==> config.mk <==
export PLATFORM = asap7
export DESIGN_NAME = alu_rr_scheduler_flat
export DESIGN_NICKNAME = d
export VERILOG_FILES = /design/src/rtl/alu_sched_pkg.sv /design/src/rtl/alu_rr_scheduler_if.sv /design/src/rtl/alu_32bit_unsigned.sv /design/src/rtl/alu_rr_scheduler_arbiter.sv /design/src/rtl/alu_rr_scheduler.sv /design/src/flat_wrapper.sv
export SDC_FILE = /design/constraint.sdc
export NUM_CORES = 1
export LEC_CHECK = 0
export BUFFER_PORTS_ARGS = -buffer_cell BUFx3_ASAP7_75t_R
export CAP_MARGIN = 20
export CORE_MARGIN = 0.75
export CORE_UTILIZATION = 45
export CORNER = WC
export DETAILED_ROUTE_END_ITERATION = 8
export PLACE_DENSITY = 0.69
export SETUP_SLACK_MARGIN = 50.0
export SLEW_MARGIN = 30
export SYNTH_ARGS = -nofsm -noshare
export SYNTH_HDL_FRONTEND = slang
export SYNTH_HIERARCHICAL = 1
export SYNTH_MINIMUM_KEEP_SIZE = 0
export SYNTH_SLANG_ARGS = --single-unit
==> constraint.sdc <==
# times in ps, capacitances in fF
create_clock -name clk -period 3260 [get_ports clk]
set_clock_uncertainty 5 [all_clocks]
set_input_delay 489 -clock clk [delete_from_list [all_inputs] [get_ports clk]]
set_output_delay 489 -clock clk [all_outputs]
set_load 10 [all_outputs]
==> src/rtl/alu_sched_pkg.sv <==
// Shared opcodes, FSM state and command record for the round-robin ALU scheduler.
package alu_sched_pkg;

    localparam logic [2:0] OP_NOT = 3'd0;
    localparam logic [2:0] OP_AND = 3'd1;
    localparam logic [2:0] OP_OR  = 3'd2;
    localparam logic [2:0] OP_XOR = 3'd3;
    localparam logic [2:0] OP_SHL = 3'd4;
    localparam logic [2:0] OP_SHR = 3'd5;
    localparam logic [2:0] OP_CUT = 3'd6;
    localparam logic [2:0] OP_ADD = 3'd7;

    typedef enum logic {
        ST_EMPTY = 1'b0,
        ST_FULL  = 1'b1
    } state_t;

    typedef struct packed {
        logic [2:0]  opcode;
        logic [31:0] a;
        logic [31:0] b;
        logic        cin;
    } alu_cmd_t;

endpackage

==> src/rtl/alu_rr_scheduler_if.sv <==
// Request/response bundle between the requesters, the consumer and the scheduler.
interface alu_sched_if #(
    parameter int NUM_REQ = 4,
    parameter int CNT_W   = 16
);
    localparam int ID_W = $clog2(NUM_REQ);

    logic [NUM_REQ-1:0]    req_valid;
    logic [NUM_REQ-1:0]    req_ready;
    logic [3*NUM_REQ-1:0]  req_opcode;
    logic [32*NUM_REQ-1:0] req_a;
    logic [32*NUM_REQ-1:0] req_b;
    logic [NUM_REQ-1:0]    req_cin;
    logic                  rsp_valid;
    logic                  rsp_ready;
    logic [ID_W-1:0]       rsp_id;
    logic [31:0]           rsp_result;
    logic                  rsp_cout;
    logic [CNT_W-1:0]      op_count;

    modport master (
        output req_valid, req_opcode, req_a, req_b, req_cin, rsp_ready,
        input  req_ready, rsp_valid, rsp_id, rsp_result, rsp_cout, op_count
    );

    modport slave (
        input  req_valid, req_opcode, req_a, req_b, req_cin, rsp_ready,
        output req_ready, rsp_valid, rsp_id, rsp_result, rsp_cout, op_count
    );

endinterface

==> src/rtl/alu_32bit_unsigned.sv <==
// Combinational 32-bit unsigned ALU; shift amount is b[4:0], carry-out only from ADD.
module alu_32bit_unsigned
    import alu_sched_pkg::*;
(
    input  logic [2:0]  opcode,
    input  logic [31:0] a,
    input  logic [31:0] b,
    input  logic        cin,
    output logic [31:0] result,
    output logic        cout
);
    logic [4:0] n;

    assign n = b[4:0];

    always_comb begin
        result = '0;
        cout   = 1'b0;
        case (opcode)
            OP_NOT: result = ~a;
            OP_AND: result = a & b;
            OP_OR:  result = a | b;
            OP_XOR: result = a ^ b;
            OP_SHL: result = a << n;
            OP_SHR: result = a >> n;
            // keep the low n bits of a; n=0 leaves nothing
            OP_CUT: result = a & ~(32'hFFFF_FFFF << n);
            OP_ADD: {cout, result} = {1'b0, a} + {1'b0, b} + {32'd0, cin};
            default: result = '0;
        endcase
    end

endmodule

==> src/rtl/alu_rr_scheduler_arbiter.sv <==
// Round-robin arbiter: searches ptr+1, ptr+2, ... mod N and grants the first requester found.
module rr_arbiter #(
    parameter int N = 4
) (
    input  logic [N-1:0]         req,
    input  logic [$clog2(N)-1:0] ptr,
    input  logic                 en,
    output logic [N-1:0]         gnt,
    output logic [$clog2(N)-1:0] gnt_idx,
    output logic                 any
);
    localparam int IW = $clog2(N);

    logic [IW-1:0] cand_idx [N];
    logic          found;

    for (genvar gi = 0; gi < N; gi++) begin : g_cand
        logic [IW:0] sum;
        assign sum           = {1'b0, ptr} + (IW+1)'(gi + 1);
        assign cand_idx[gi]  = (sum >= (IW+1)'(N)) ? IW'(sum - (IW+1)'(N)) : IW'(sum);
    end

    always_comb begin
        found   = 1'b0;
        gnt_idx = '0;
        for (int k = 0; k < N; k++) begin
            if (!found && req[cand_idx[k]]) begin
                found   = 1'b1;
                gnt_idx = cand_idx[k];
            end
        end
    end

    always_comb begin
        gnt = '0;
        if (en && found) begin
            gnt[gnt_idx] = 1'b1;
        end
    end

    assign any = found;

endmodule

==> src/rtl/alu_rr_scheduler.sv <==
// Shares one ALU among NUM_REQ requesters with round-robin grant and a one-deep
// registered, tagged response slot that can be drained and refilled in the same cycle.
module alu_rr_scheduler
    import alu_sched_pkg::*;
#(
    parameter int NUM_REQ = 4,
    parameter int CNT_W   = 16
) (
    input  logic       clk,
    input  logic       rst_n,
    alu_sched_if.slave bus
);
    localparam int ID_W = $clog2(NUM_REQ);

    alu_cmd_t           cmd_arr [NUM_REQ];
    alu_cmd_t           sel_cmd;
    logic [NUM_REQ-1:0] gnt;
    logic [ID_W-1:0]    gnt_idx;
    logic [ID_W-1:0]    rr_ptr_reg;
    logic [ID_W-1:0]    rsp_id_reg;
    logic [31:0]        rsp_result_reg;
    logic               rsp_cout_reg;
    logic [CNT_W-1:0]   op_count_reg;
    logic [31:0]        alu_result;
    logic               alu_cout;
    logic               any_valid;
    logic               rsp_valid;
    logic               slot_free;
    logic               grant_en;
    logic               accept;
    logic               drain;
    state_t             state_reg;
    state_t             state_next;

    for (genvar gi = 0; gi < NUM_REQ; gi++) begin : g_unpack
        assign cmd_arr[gi] = {bus.req_opcode[3*gi +: 3], bus.req_a[32*gi +: 32],
                              bus.req_b[32*gi +: 32], bus.req_cin[gi]};
    end

    assign rsp_valid = (state_reg == ST_FULL);
    assign slot_free = !rsp_valid || bus.rsp_ready;
    // no grants are offered while reset is held, even though the slot reads empty
    assign grant_en  = slot_free && rst_n;
    assign drain     = rsp_valid && bus.rsp_ready;

    rr_arbiter #(.N(NUM_REQ)) u_arb (
        .req     (bus.req_valid),
        .ptr     (rr_ptr_reg),
        .en      (grant_en),
        .gnt     (gnt),
        .gnt_idx (gnt_idx),
        .any     (any_valid)
    );

    assign accept        = grant_en && any_valid;
    assign bus.req_ready = gnt;
    assign sel_cmd       = cmd_arr[gnt_idx];

    alu_32bit_unsigned u_alu (
        .opcode (sel_cmd.opcode),
        .a      (sel_cmd.a),
        .b      (sel_cmd.b),
        .cin    (sel_cmd.cin),
        .result (alu_result),
        .cout   (alu_cout)
    );

    always_ff @(posedge clk or negedge rst_n) begin
        if (!rst_n) begin
            state_reg <= ST_EMPTY;
        end else begin
            state_reg <= state_next;
        end
    end

    always_comb begin
        state_next = state_reg;
        case (state_reg)
            ST_EMPTY: if (accept)           state_next = ST_FULL;
            ST_FULL:  if (drain && !accept) state_next = ST_EMPTY;
            default:  state_next = ST_EMPTY;
        endcase
    end

    always_ff @(posedge clk or negedge rst_n) begin
        if (!rst_n) begin
            rsp_id_reg     <= '0;
            rsp_result_reg <= '0;
            rsp_cout_reg   <= 1'b0;
            rr_ptr_reg     <= ID_W'(NUM_REQ - 1);
        end else if (accept) begin
            rsp_id_reg     <= gnt_idx;
            rsp_result_reg <= alu_result;
            rsp_cout_reg   <= alu_cout;
            rr_ptr_reg     <= gnt_idx;
        end
    end

    always_ff @(posedge clk or negedge rst_n) begin
        if (!rst_n) begin
            op_count_reg <= '0;
        end else if (drain) begin
            op_count_reg <= op_count_reg + 1'b1;
        end
    end

    assign bus.rsp_valid  = rsp_valid;
    assign bus.rsp_id     = rsp_id_reg;
    assign bus.rsp_result = rsp_result_reg;
    assign bus.rsp_cout   = rsp_cout_reg;
    assign bus.op_count   = op_count_reg;

endmodule

==> src/flat_wrapper.sv <==
// flat-port wrapper written by rule: the top's interface ports become plain ports
module alu_rr_scheduler_flat import alu_sched_pkg::*;
#(
    parameter int NUM_REQ = 4,
    parameter int CNT_W   = 16
)
  (clk, rst_n, bus_req_valid, bus_req_opcode, bus_req_a, bus_req_b, bus_req_cin, bus_rsp_ready, bus_req_ready, bus_rsp_valid, bus_rsp_id, bus_rsp_result, bus_rsp_cout, bus_op_count);
  alu_sched_if #(.NUM_REQ(NUM_REQ), .CNT_W(CNT_W)) bus_i ();
  input  logic clk;
  input  logic rst_n;
  input wire logic [$bits(bus_i.req_valid)-1:0] bus_req_valid;
  input wire logic [$bits(bus_i.req_opcode)-1:0] bus_req_opcode;
  input wire logic [$bits(bus_i.req_a)-1:0] bus_req_a;
  input wire logic [$bits(bus_i.req_b)-1:0] bus_req_b;
  input wire logic [$bits(bus_i.req_cin)-1:0] bus_req_cin;
  input wire logic [$bits(bus_i.rsp_ready)-1:0] bus_rsp_ready;
  output wire logic [$bits(bus_i.req_ready)-1:0] bus_req_ready;
  output wire logic [$bits(bus_i.rsp_valid)-1:0] bus_rsp_valid;
  output wire logic [$bits(bus_i.rsp_id)-1:0] bus_rsp_id;
  output wire logic [$bits(bus_i.rsp_result)-1:0] bus_rsp_result;
  output wire logic [$bits(bus_i.rsp_cout)-1:0] bus_rsp_cout;
  output wire logic [$bits(bus_i.op_count)-1:0] bus_op_count;
  assign bus_i.req_valid = bus_req_valid;
  assign bus_i.req_opcode = bus_req_opcode;
  assign bus_i.req_a = bus_req_a;
  assign bus_i.req_b = bus_req_b;
  assign bus_i.req_cin = bus_req_cin;
  assign bus_i.rsp_ready = bus_rsp_ready;
  assign bus_req_ready = bus_i.req_ready;
  assign bus_rsp_valid = bus_i.rsp_valid;
  assign bus_rsp_id = bus_i.rsp_id;
  assign bus_rsp_result = bus_i.rsp_result;
  assign bus_rsp_cout = bus_i.rsp_cout;
  assign bus_op_count = bus_i.op_count;
  alu_rr_scheduler #(.NUM_REQ(NUM_REQ), .CNT_W(CNT_W)) u_core (.clk(clk), .rst_n(rst_n), .bus(bus_i));
endmodule
Yosys cells after proc, flatten, opt, wreduce, memory -nomap -nowiden
Cells that the tools add are included.

word-level totals
  output and inout port bits = 56
  logic and storage cells = 92
  register bits after elaboration = 54
  input bits = 279

operators by class
  $add $sub $neg = 11
  mux-type cells = 31
  order comparisons = 11
  bitwise gates (word level) = 8
  reduce and logical (&&, ||, !) cells = 15
  shift-type cells = 3
  equality and inequality tests = 7

operators with widths
  operator                 number
  $pmux W32 S8             1
  $bmux W68 S2             1
  $mux W68                 2
  $and A32 B32 Y32         2
  $not A32 Y32             2
  $add A32 B32 Y33         1
  $add A33 B1 Y33          1
  $or A32 B32 Y32          1
  $shl A32 B5 Y32          1
  $shl A32 B5 Y32 const A  1
  $shr A32 B5 Y32          1
  $xor A32 B32 Y32         1
  $add A16 B1 Y16 const B  1
  $mux W2                  8
  $ge A3 B3 Y1 const B     5
  $lt A2 B3 Y1 const B     5
  $eq A3 B3 Y1 const B     4
  $mux W1                  12
  $bmux W1 S2              4
  $logic_and A1 B1 Y1      8
  $sub A2 B1 Y2 const B    4
  $add A2 B2 Y3 const B    2
  $eq A3 B2 Y1 const B     2
  $logic_not A1 Y1         5
  other kinds (11)         11

Longest topological paths before layout
Gate-level depths: netlist of the first run.

  depth in word-level cells = 23
  gate-level depth with buffers = 26
  depth with buffers taken out = 23

By module
Netlist of the first run, hierarchy kept.

by module, submodules not included
  module              area an instance (um^2)  cells each  times used
  alu_32bit_unsigned  119.498                  1192        1
  alu_rr_scheduler    77.055                   756         1
  rr_arbiter          2.420                    25          1

Least setup slack after synthesis of the first run
Ideal clock, no wire load.

  path kind = input to register
  from = input bus_req_valid[0]
  to = register u_core.rsp_result_reg[24], in the netlist u_core/bus.rsp_result[24]
  path slack = 1787.6 ps
  library setup time = 35.6 ps
  arrival time = 1431.8 ps
  stages = 25
  cells stage by stage = OA21x2 > AO21x1 > AO221x2 > INVx5 > BUFx2 > BUFx2 > BUFx2 > OA211x2 > INVx1 > OA21x2 > FAx1 > INVx1 > FAx1 > INVx1 > MAJx2 > MAJx2 > AO21x1 > OA211x2 > OA21x2 > AO21x1 > NAND3x1 > OA211x2 > BUFx6f > AND3x1 > AO21x1

RTL lines
  what                  RTL line                source
  from (decl)           flat_wrapper.sv:11      input wire logic [$bits(bus_i.req_valid)-1:0] bus_req_valid;
  to (signal assigned)  alu_rr_scheduler.sv:93  rsp_result_reg <= alu_result;
  to (decl)             alu_rr_scheduler.sv:21  logic [31:0] rsp_result_reg;

==> results of run 1 <==
[cell type report]
| class | instances | share of cell area [%] |
|---|---|---|
| Inverter | 262 | 5.121 |
| Clock inverter | 3 | 0.2177 |
| Tap cell | 154 | 1.972 |
| Multi-Input combinational cell | 1472 | 67.19 |
| Clock buffer | 5 | 0.2241 |
| Timing Repair Buffer | 376 | 15.26 |
| Sequential cell | 54 | 8.988 |
| Tie cell | 54 | 1.037 |
[per-layer routing]
metal | part of all wire, % | global-route usage, %
M4 | 18 | 7.464
M5 | 3.1 | 2.651
M2 | 34 | 34.65
M3 | 44 | 27.81
M7 | 0 | 0
M6 | 0.17 | 0
[per-stage QoR]
| step | cell area, um^2 | setup slack (ps) |
|---|---|---|
| 2_1_floorplan | 201.3 | 1788 |
| 3_3_place_gp | 223.4 | 1495 |
| 3_5_place_dp | 224.2 | 1483 |
| 4_1_cts | 225.2 | 1579 |
| 5_1_grt | 227.8 | 1506 |
| 6_report | 227.8 | 1516 |
[final timing paths]
check / startpoint / to / slack, ps / depth (start not counted)
max reg2reg: u_core/rr_ptr_reg[1] / u_core/bus.rsp_result[24] / 1820 / 25
min in group asynchronous: rst_n / u_core/bus.rsp_result[6] / 394 / 1
min: u_core/bus.rsp_id[0] / u_core/bus.rsp_id[0] / 77 / 1
min reg2reg: u_core/bus.rsp_id[0] / u_core/bus.rsp_id[0] / 77 / 1
max: bus_req_valid[1] / u_core/bus.rsp_result[24] / 1516 / 25
max in group asynchronous: rst_n / u_core/rr_ptr_reg[0] / 2677 / 3
[critical path, stage by stage]
cell,delay (ps)
BUFx3_ASAP7_75t_R,29
OA21x2_ASAP7_75t_R,37
AO21x1_ASAP7_75t_R,32
AO221x2_ASAP7_75t_R,75
INVx8_ASAP7_75t_R,38
BUFx24_ASAP7_75t_R,72
BUFx4_ASAP7_75t_R,117
NAND2x1_ASAP7_75t_R,27
OA211x2_ASAP7_75t_R,59
INVx1_ASAP7_75t_R,16
OA21x2_ASAP7_75t_R,90
BUFx6f_ASAP7_75t_R,69
BUFx16f_ASAP7_75t_R,47
BUFx16f_ASAP7_75t_R,51
NAND2x1_ASAP7_75t_R,26
OA211x2_ASAP7_75t_R,64
OR3x1_ASAP7_75t_R,48
OA211x2_ASAP7_75t_R,55
AO21x1_ASAP7_75t_R,36
OA22x2_ASAP7_75t_R,39
OA211x2_ASAP7_75t_R,68
NAND3x1_ASAP7_75t_R,29
OA211x2_ASAP7_75t_R,41
AND3x1_ASAP7_75t_R,36
AO21x1_ASAP7_75t_R,26
[cells in the mapped netlist, types with 9 or more instances]
cell	n	area, um^2
AO21x1_ASAP7_75t_R	287	25.11
INVx1_ASAP7_75t_R	260	11.37
AND2x2_ASAP7_75t_R	191	16.71
OA211x2_ASAP7_75t_R	168	19.60
BUFx2_ASAP7_75t_R	165	12.03
NAND2x1_ASAP7_75t_R	145	12.68
OA21x2_ASAP7_75t_R	132	13.47
OR3x1_ASAP7_75t_R	66	5.774
AND3x1_ASAP7_75t_R	64	5.599
NOR2x1_ASAP7_75t_R	64	5.599
DFFASRHQNx1_ASAP7_75t_R	54	20.47
XOR2x2_ASAP7_75t_R	47	7.538
OAI21x1_ASAP7_75t_R	44	5.132
OR2x2_ASAP7_75t_R	31	2.712
MAJx2_ASAP7_75t_R	30	3.937
AO221x1_ASAP7_75t_R	29	4.228
AOI21x1_ASAP7_75t_R	26	3.033
AO32x1_ASAP7_75t_R	20	2.333
XNOR2x2_ASAP7_75t_R	18	2.887
AOI211x1_ASAP7_75t_R	17	2.974
BUFx3_ASAP7_75t_R	14	1.225
OA22x2_ASAP7_75t_R	12	1.750
NOR3x1_ASAP7_75t_R	10	1.604
OR4x1_ASAP7_75t_R	10	1.021
OA33x2_ASAP7_75t_R	9	1.312
[power groups by stage]
stage                     clock network [mW]  registers [mW]  logic [mW]
final                                0.00784          0.0251       0.425
after global routing                 0.00841          0.0255       0.436
after CTS                            0.00799          0.0252       0.412
after detailed placement                   0          0.0257       0.412
after global placement                     0          0.0256       0.409
after floorplan                            0          0.0253       0.356
[kinds of logic after synthesis]
family	count (synthesis)
DFF	54
AOI/OAI and AO/OA	771
and+or+nand+nor	600
other	1
xor gates and xnor gates	69
buffers and inverters	446
adders and majority gates	32
==> Implementation_results.wiki, run 1 <==
{| class="wikitable"
! Metric !! Value
|-
| Outcome || finished clean
|-
| Clock Root Buffer || BUFx4_ASAP7_75t_R
|-
| Cell count after placement || about 2,400
|-
| Overall die height || 22.53 um
|-
| Worst Hold Slack || ~77 ps
|-
| Core region area || 436.7 um^2
|-
| Highest attainable clock frequency || around 570 MHz
|-
| Adder and majority gate portion of the synthesized area || under 10%
|-
| Dominant register cell in the synthesized netlist || DFFASRHQNx1_ASAP7_75t_R
|-
| Fraction of final layout cells sized beyond drive strength 1 || 47.08%
|-
| Post-layout instance count excluding filler cells || about 2,400
|-
| Register share of total power || roughly 5.5%
|-
| Most frequent standard cell in the layout excluding fill and tap cells || BUFx3_ASAP7_75t_R
|-
| Initial core utilization || approximately 46%
|-
| Post-synthesis compound-gate area fraction || a little over two fifths
|-
| Top library cells by usage in the layout, fill and taps aside || 337 x BUFx3_ASAP7_75t_R, 287 x AO21x1_ASAP7_75t_R, 255 x INVx1_ASAP7_75t_R
|-
| CTS hold repair buffers || 0
|-
| Startpoint Class || input port
|-
| Number of core rows || just under 80
|-
| Number of unique standard cell types used by synthesis || 48
|-
| Total number of nets in the final design || ~2,500
|-
| Total Neg Setup Slack || 0 ps
|-
| PwrDens || ~2000 nW/um^2
|-
| Critical path data arrival time || approximately 1800 ps
|-
| Post-detailed-routing wire length || approximately 6600 um
|-
| GP Congestion || 0.7110
|-
| Number of top-level design ports || about 340
|-
| Hold crit path type || reg -> reg
|-
| Area taken by multi-input logic gates || 153.0 um^2
|-
| Slew at the pin closest to its max-slew limit || ~230 ps
|-
| H-tree levels || 2
|-
| CTS Buf Count || 5
|-
| Fraction of registers with async set/reset || 100.0%
|-
| Chip width || between 20 and 25 um
|-
| Sum of internal, switching and leakage power || about 460 uW
|-
| Relative slew slack || roughly 28%
|-
| Routed wire length on M4 || 1176 um
|-
| Largest driver fanout on the critical path || around 70
|-
| Max reg flops || 32
|-
| Vias in the first global route || 17,310
|-
| Worst vdd ir || about 710 uV
|-
| Clock-pin slew on the worst setup and hold paths || ~46 ps
|-
| Crit. End Element || flip-flop
|-
| Sink count of the clock tree || 54
|-
| DR iter-0 viols || about 620
|-
| XOR/XNOR Fraction of Synth Area || between 5 and 6%
|-
| Final HPWL DP || roughly 5300 um
|-
| Drt via density || roughly 8.4
|-
| Overall global routing resource usage || between 10 and 15%
|-
| Overall overflow remaining after global route || 0
|-
| Number of buffers inserted by post-CTS setup repair || 0
|-
| Share of power burned in the clock network || 1.7%
|-
| Flip-flop and latch count after synthesis || between 50 and 60
|-
| Dominant combinational cell family by area after synthesis || compound AO/OA/AOI/OAI gates
|-
| Antenna fix cells || 0
|-
| Final-layout fill cell count || roughly 2,400
|-
| Final critical-path share of the clock period || a little over half
|-
| # resized after CTS || 0
|-
| Sw Ratio || 51.38%
|-
| Mean instance size in the synthesized netlist || approximately 0.10 um^2
|-
| Sw Pwr || 235.6 uW
|-
| Area taken by flip-flops and latches || about 20 um^2
|-
| DRC || 0
|-
| Wirelength per Cell || between 2 and 3 um
|-
| Synthesized instance count || between 1,500 and 2,000
|-
| Worst Setup Path Type || in -> reg
|-
| Synthesized-area fraction occupied by and/or/nand/nor cells || 27.21%
|-
| M2 Routed Length || roughly 2300 um
|-
| Required @ worst endpoint || approximately 3300 ps
|-
| Share of power burned in combinational logic || roughly 93%
|-
| Max-capacitance violation count || 0
|-
| Number of setup violations in the final report || 0
|-
| Area of the die || approximately 510 um^2
|-
| Router iterations before antenna repair || 4
|-
| Portion of the post-synthesis area used by sequential elements || roughly a tenth
|-
| M3 wirelength from detailed routing || 2925 um
|-
| Final Critical Period || ~1700 ps
|-
| Skew-Pair Late Insertion Delay || 89 ps
|-
| Post-route ant nets || 0
|-
| Hold Vio Cnt, Final || 0
|-
| Synth warn || 35
|-
| Setup repair after global routing missed its margin || false
|-
| Final core area utilization || between 50% and 60%
|-
| Area Overhead vs Synth || 14.46%
|-
| Int Pwr || around 220 uW
|-
| First-pass GRT wire length || 9566 um
|-
| Buffers added on ports || 334
|-
| Netlist area before placement || around 200 um^2
|-
| CTS max path bufs || 2
|-
| Largest net degree at the start of global routing || approximately 100
|-
| TritonCTS clock tree || built
|-
| DR vias || roughly 20,000
|-
| Leakage component of the power || between 2000 and 3000 nW
|-
| Final-report max-slew violation count || 0
|}
No activity file was read; power rests on OpenSTA's default activity.
==> run 2: changes to the inputs <==
--- a/config.mk
+++ b/config.mk
@@ -11,7 +11,7 @@
 export CORE_UTILIZATION = 45
 export CORNER = WC
 export DETAILED_ROUTE_END_ITERATION = 8
-export PLACE_DENSITY = 0.69
+export PLACE_DENSITY = 0.72
 export SETUP_SLACK_MARGIN = 50.0
 export SLEW_MARGIN = 30
 export SYNTH_ARGS = -nofsm -noshare
==> constraint.sdc (replaced) <==
# times in ps, capacitances in fF
create_clock -name clk -period 1530 [get_ports clk]
set_clock_uncertainty 5 [all_clocks]
set_input_delay 229.5 -clock clk [delete_from_list [all_inputs] [get_ports clk]]
set_output_delay 229.5 -clock clk [all_outputs]
set_load 10 [all_outputs]
==> Implementation_results.wiki, run 2 (synthesis gave the netlist of run 1 again) <==
{| class="wikitable"
! Metric !! Value
|-
| Hold crit path type || reg -> reg
|-
| H-tree levels || 2
|-
| CTS Buf Count || 5
|-
| Worst R2R Setup Slack || between 200 and 300 ps
|-
| Wirelength per Cell || 2.795 um
|-
| Worst Hold Slack || just under 80 ps
|-
| GP Congestion || 0.7151
|-
| DR vias || a little under 20,000
|-
| Worst vdd ir || roughly 2100 uV
|-
| Max reg flops || 32
|-
| Longest individual stage delay on the worst path || roughly 110 ps
|-
| Share of power burned in the clock network || about 1.8%
|-
| Final critical-path share of the clock period || a little over four fifths
|-
| M2 Routed Length || 2107 um
|-
| Skew-Pair Late Insertion Delay || 88 ps
|-
| Router iterations before antenna repair || 4
|-
| CTS hold repair buffers || 0
|-
| Drt via density || approximately 8.4
|-
| Max stage delay cell, worst path || BUFx3_ASAP7_75t_R
|-
| Most prevalent standard cell on the critical path || AO21x1_ASAP7_75t_R
|-
| Placed cell area || between 200 and 250 um^2
|-
| Area taken by multi-input logic gates || 153.0 um^2
|-
| Buffers added on ports || ~330
|-
| Area taken by flip-flops and latches || ~20 um^2
|-
| Sink count of the clock tree || 54
|-
| Crit. End Element || flip-flop
|-
| DRC || 0
|-
| Slew at the pin closest to its max-slew limit || ~220 ps
|-
| Sw Pwr || 505.6 uW
|-
| Largest net degree at the start of global routing || 85
|-
| Final Critical Period || ~1300 ps
|-
| Number of core rows || 77
|-
| Total Neg Setup Slack || 0 ps
|-
| Finished Cell Area || about 230 um^2
|-
| Number of top-level design ports || around 340
|-
| Overall overflow remaining after global route || 0
|-
| Area Overhead vs Synth || 13.64%
|-
| Chip width || 22.53 um
|-
| Int Pwr || between 400 and 500 uW
|-
| # resized after CTS || 0
|-
| Critical path's top delay family || compound AO/OA/AOI/OAI gates
|-
| Top library cells by usage in the layout, fill and taps aside || 340 x BUFx3_ASAP7_75t_R, 287 x AO21x1_ASAP7_75t_R, 255 x INVx1_ASAP7_75t_R
|-
| Sw Ratio || 51.91%
|-
| Leakage component of the power || around 2500 nW
|-
| CP cell instances || BUFx3, OA21x2, AO21x1, AO221x2, INVx8, INVx3, AO21x1, OA21x2, BUFx3, OA211x2, AO21x1, AND2x2, OA33x2, OA22x2, OA211x2, AOI22x1, OA211x2, AND3x1, AO21x1
|-
| Overall global routing resource usage || around 15%
|-
| Overall die height || approximately 23 um
|-
| Startpoint Class || input port
|-
| Hold Vio Cnt, Final || 0
|-
| Final-layout fill cell count || ~2,400
|-
| RR Startpoint || u_core/rr_ptr_reg[1]
|-
| Final HPWL DP || between 5000 and 6000 um
|-
| Cell count after placement || around 2,400
|-
| Number of buffers inserted by post-CTS setup repair || 0
|-
| Core region area || between 400 and 500 um^2
|-
| Highest attainable clock frequency || between 700 and 800 MHz
|-
| CTS max path bufs || 2
|-
| Routed wire length on M4 || 1309 um
|-
| Number of setup violations in the final report || 0
|-
| Post-layout instance count excluding filler cells || 2,376
|-
| Most frequent standard cell in the layout excluding fill and tap cells || BUFx3_ASAP7_75t_R
|-
| Critical path data arrival time || between 1000 and 1500 ps
|-
| Register share of total power || roughly 5.5%
|-
| First-pass GRT wire length || 9686 um
|-
| Worst Setup Path Type || in -> reg
|-
| M3 wirelength from detailed routing || 2920 um
|-
| Max-capacitance violation count || 0
|-
| Critical path launch point || bus_req_valid[1]
|-
| TritonCTS clock tree || built
|-
| Total number of nets in the final design || between 2,000 and 3,000
|-
| Vias in the first global route || approximately 18,000
|-
| Sum of buffers and inverters on the critical path || 4
|-
| Outcome || finished clean
|-
| Clock-pin slew on the worst setup and hold paths || around 49 ps
|-
| DR iter-0 viols || 575
|-
| Fraction of final layout cells sized beyond drive strength 1 || 46.98%
|-
| Antenna fix cells || 0
|-
| Relative slew slack || 31.99%
|-
| Required @ worst endpoint || ~1600 ps
|-
| Area of the die || around 500 um^2
|-
| Post-detailed-routing wire length || approximately 6600 um
|-
| Clock Root Buffer || BUFx4_ASAP7_75t_R
|-
| Share of power burned in combinational logic || 92.7%
|-
| Final-report max-slew violation count || 0
|-
| Post-route ant nets || 0
|-
| PwrDens || 4307 nW/um^2
|-
| Setup repair after global routing missed its margin || false
|-
| Source of the worst hold timing path || u_core/bus.rsp_id[1]
|-
| Initial core utilization || a little under half
|-
| Largest driver fanout on the critical path || 84
|}
==> run 2: changes by cell type in the layout (fill, tap and decap cells not counted), moves of 2 or more <==
| cell | change |
|---|---|
| BUFx12f_ASAP7_75t_R | +3 |
| BUFx6f_ASAP7_75t_R | -7 |
| BUFx16f_ASAP7_75t_R | -4 |
| INVx4_ASAP7_75t_R | -2 |
| BUFx2_ASAP7_75t_R | +4 |
| BUFx3_ASAP7_75t_R | +3 |
==> run 2: worst paths after layout <==
kind	cells past startpoint	endpoint
setup / recovery	19	u_core/bus.rsp_result[24]
hold / removal	1	u_core/bus.rsp_id[1]
setup reg to reg	18	u_core/bus.rsp_result[16]
hold reg to reg	1	u_core/bus.rsp_id[1]
max in group asynchronous	2	u_core/rr_ptr_reg[1]
min in group asynchronous	1	u_core/bus.rsp_result[2]
==> run 2: stage by stage <==
| stage | setup WS [ps] | utilization [%] | total power, mW |
|---|---|---|---|
| 2_1_floorplan | 317.1 | - | 0.8105 |
| 3_3_place_gp | 193.6 | 51.29 | 0.9284 |
| 3_5_place_dp | 180.6 | 51.29 | 0.9333 |
| 4_1_cts | 278.6 | 51.54 | 0.9517 |
| 5_1_grt | 224.2 | 51.78 | 0.9978 |
| 6_report | 250.6 | 51.78 | 0.9739 |
==> run 2: cell type report <==
class	count	area share (%)
multi-input combinational	1472	67.67
timing repair buffer	372	14.61
sequential	54	9.053
inverter	262	5.158
tap	154	1.986
tie	54	1.045
clock buffer	6	0.3031
clock inverter	2	0.1741
==> run 2: layer usage <==
metal / share of wire (%) / GRT usage, %
M2: 32 / 32.66
M3: 44 / 28.20
M4: 20 / 9.378
M5: 4.5 / 3.548
M6: 0.060 / 0.01237
M7: 0 / 0.2110
==> run 2: power by group through the flow <==
stage / sequential [mW] / clock [mW] / combinational, mW
after detailed placement: 0.0546 / 0 / 0.879
after global routing: 0.0542 / 0.0188 / 0.925
final: 0.0536 / 0.0177 / 0.903
after global placement: 0.0542 / 0 / 0.874
after floorplan: 0.0538 / 0 / 0.757
after CTS: 0.0536 / 0.0181 / 0.880
==> run 2: worst reg2reg max path, stage by stage (launching register included) <==
cell and delay, ps:
DFFASRHQNx1_ASAP7_75t_R 110, INVx1_ASAP7_75t_R 45, INVx1_ASAP7_75t_R 27, AND3x1_ASAP7_75t_R 28, AO221x2_ASAP7_75t_R 77, INVx8_ASAP7_75t_R 56
INVx3_ASAP7_75t_R 144, AO21x1_ASAP7_75t_R 62, OA21x2_ASAP7_75t_R 85, INVx1_ASAP7_75t_R 138, OR4x1_ASAP7_75t_R 128, NOR2x1_ASAP7_75t_R 53
AO32x1_ASAP7_75t_R 57, AO21x1_ASAP7_75t_R 37, OR3x1_ASAP7_75t_R 50, OA21x2_ASAP7_75t_R 39, OA22x2_ASAP7_75t_R 42, AND3x1_ASAP7_75t_R 26
AO21x1_ASAP7_75t_R 33
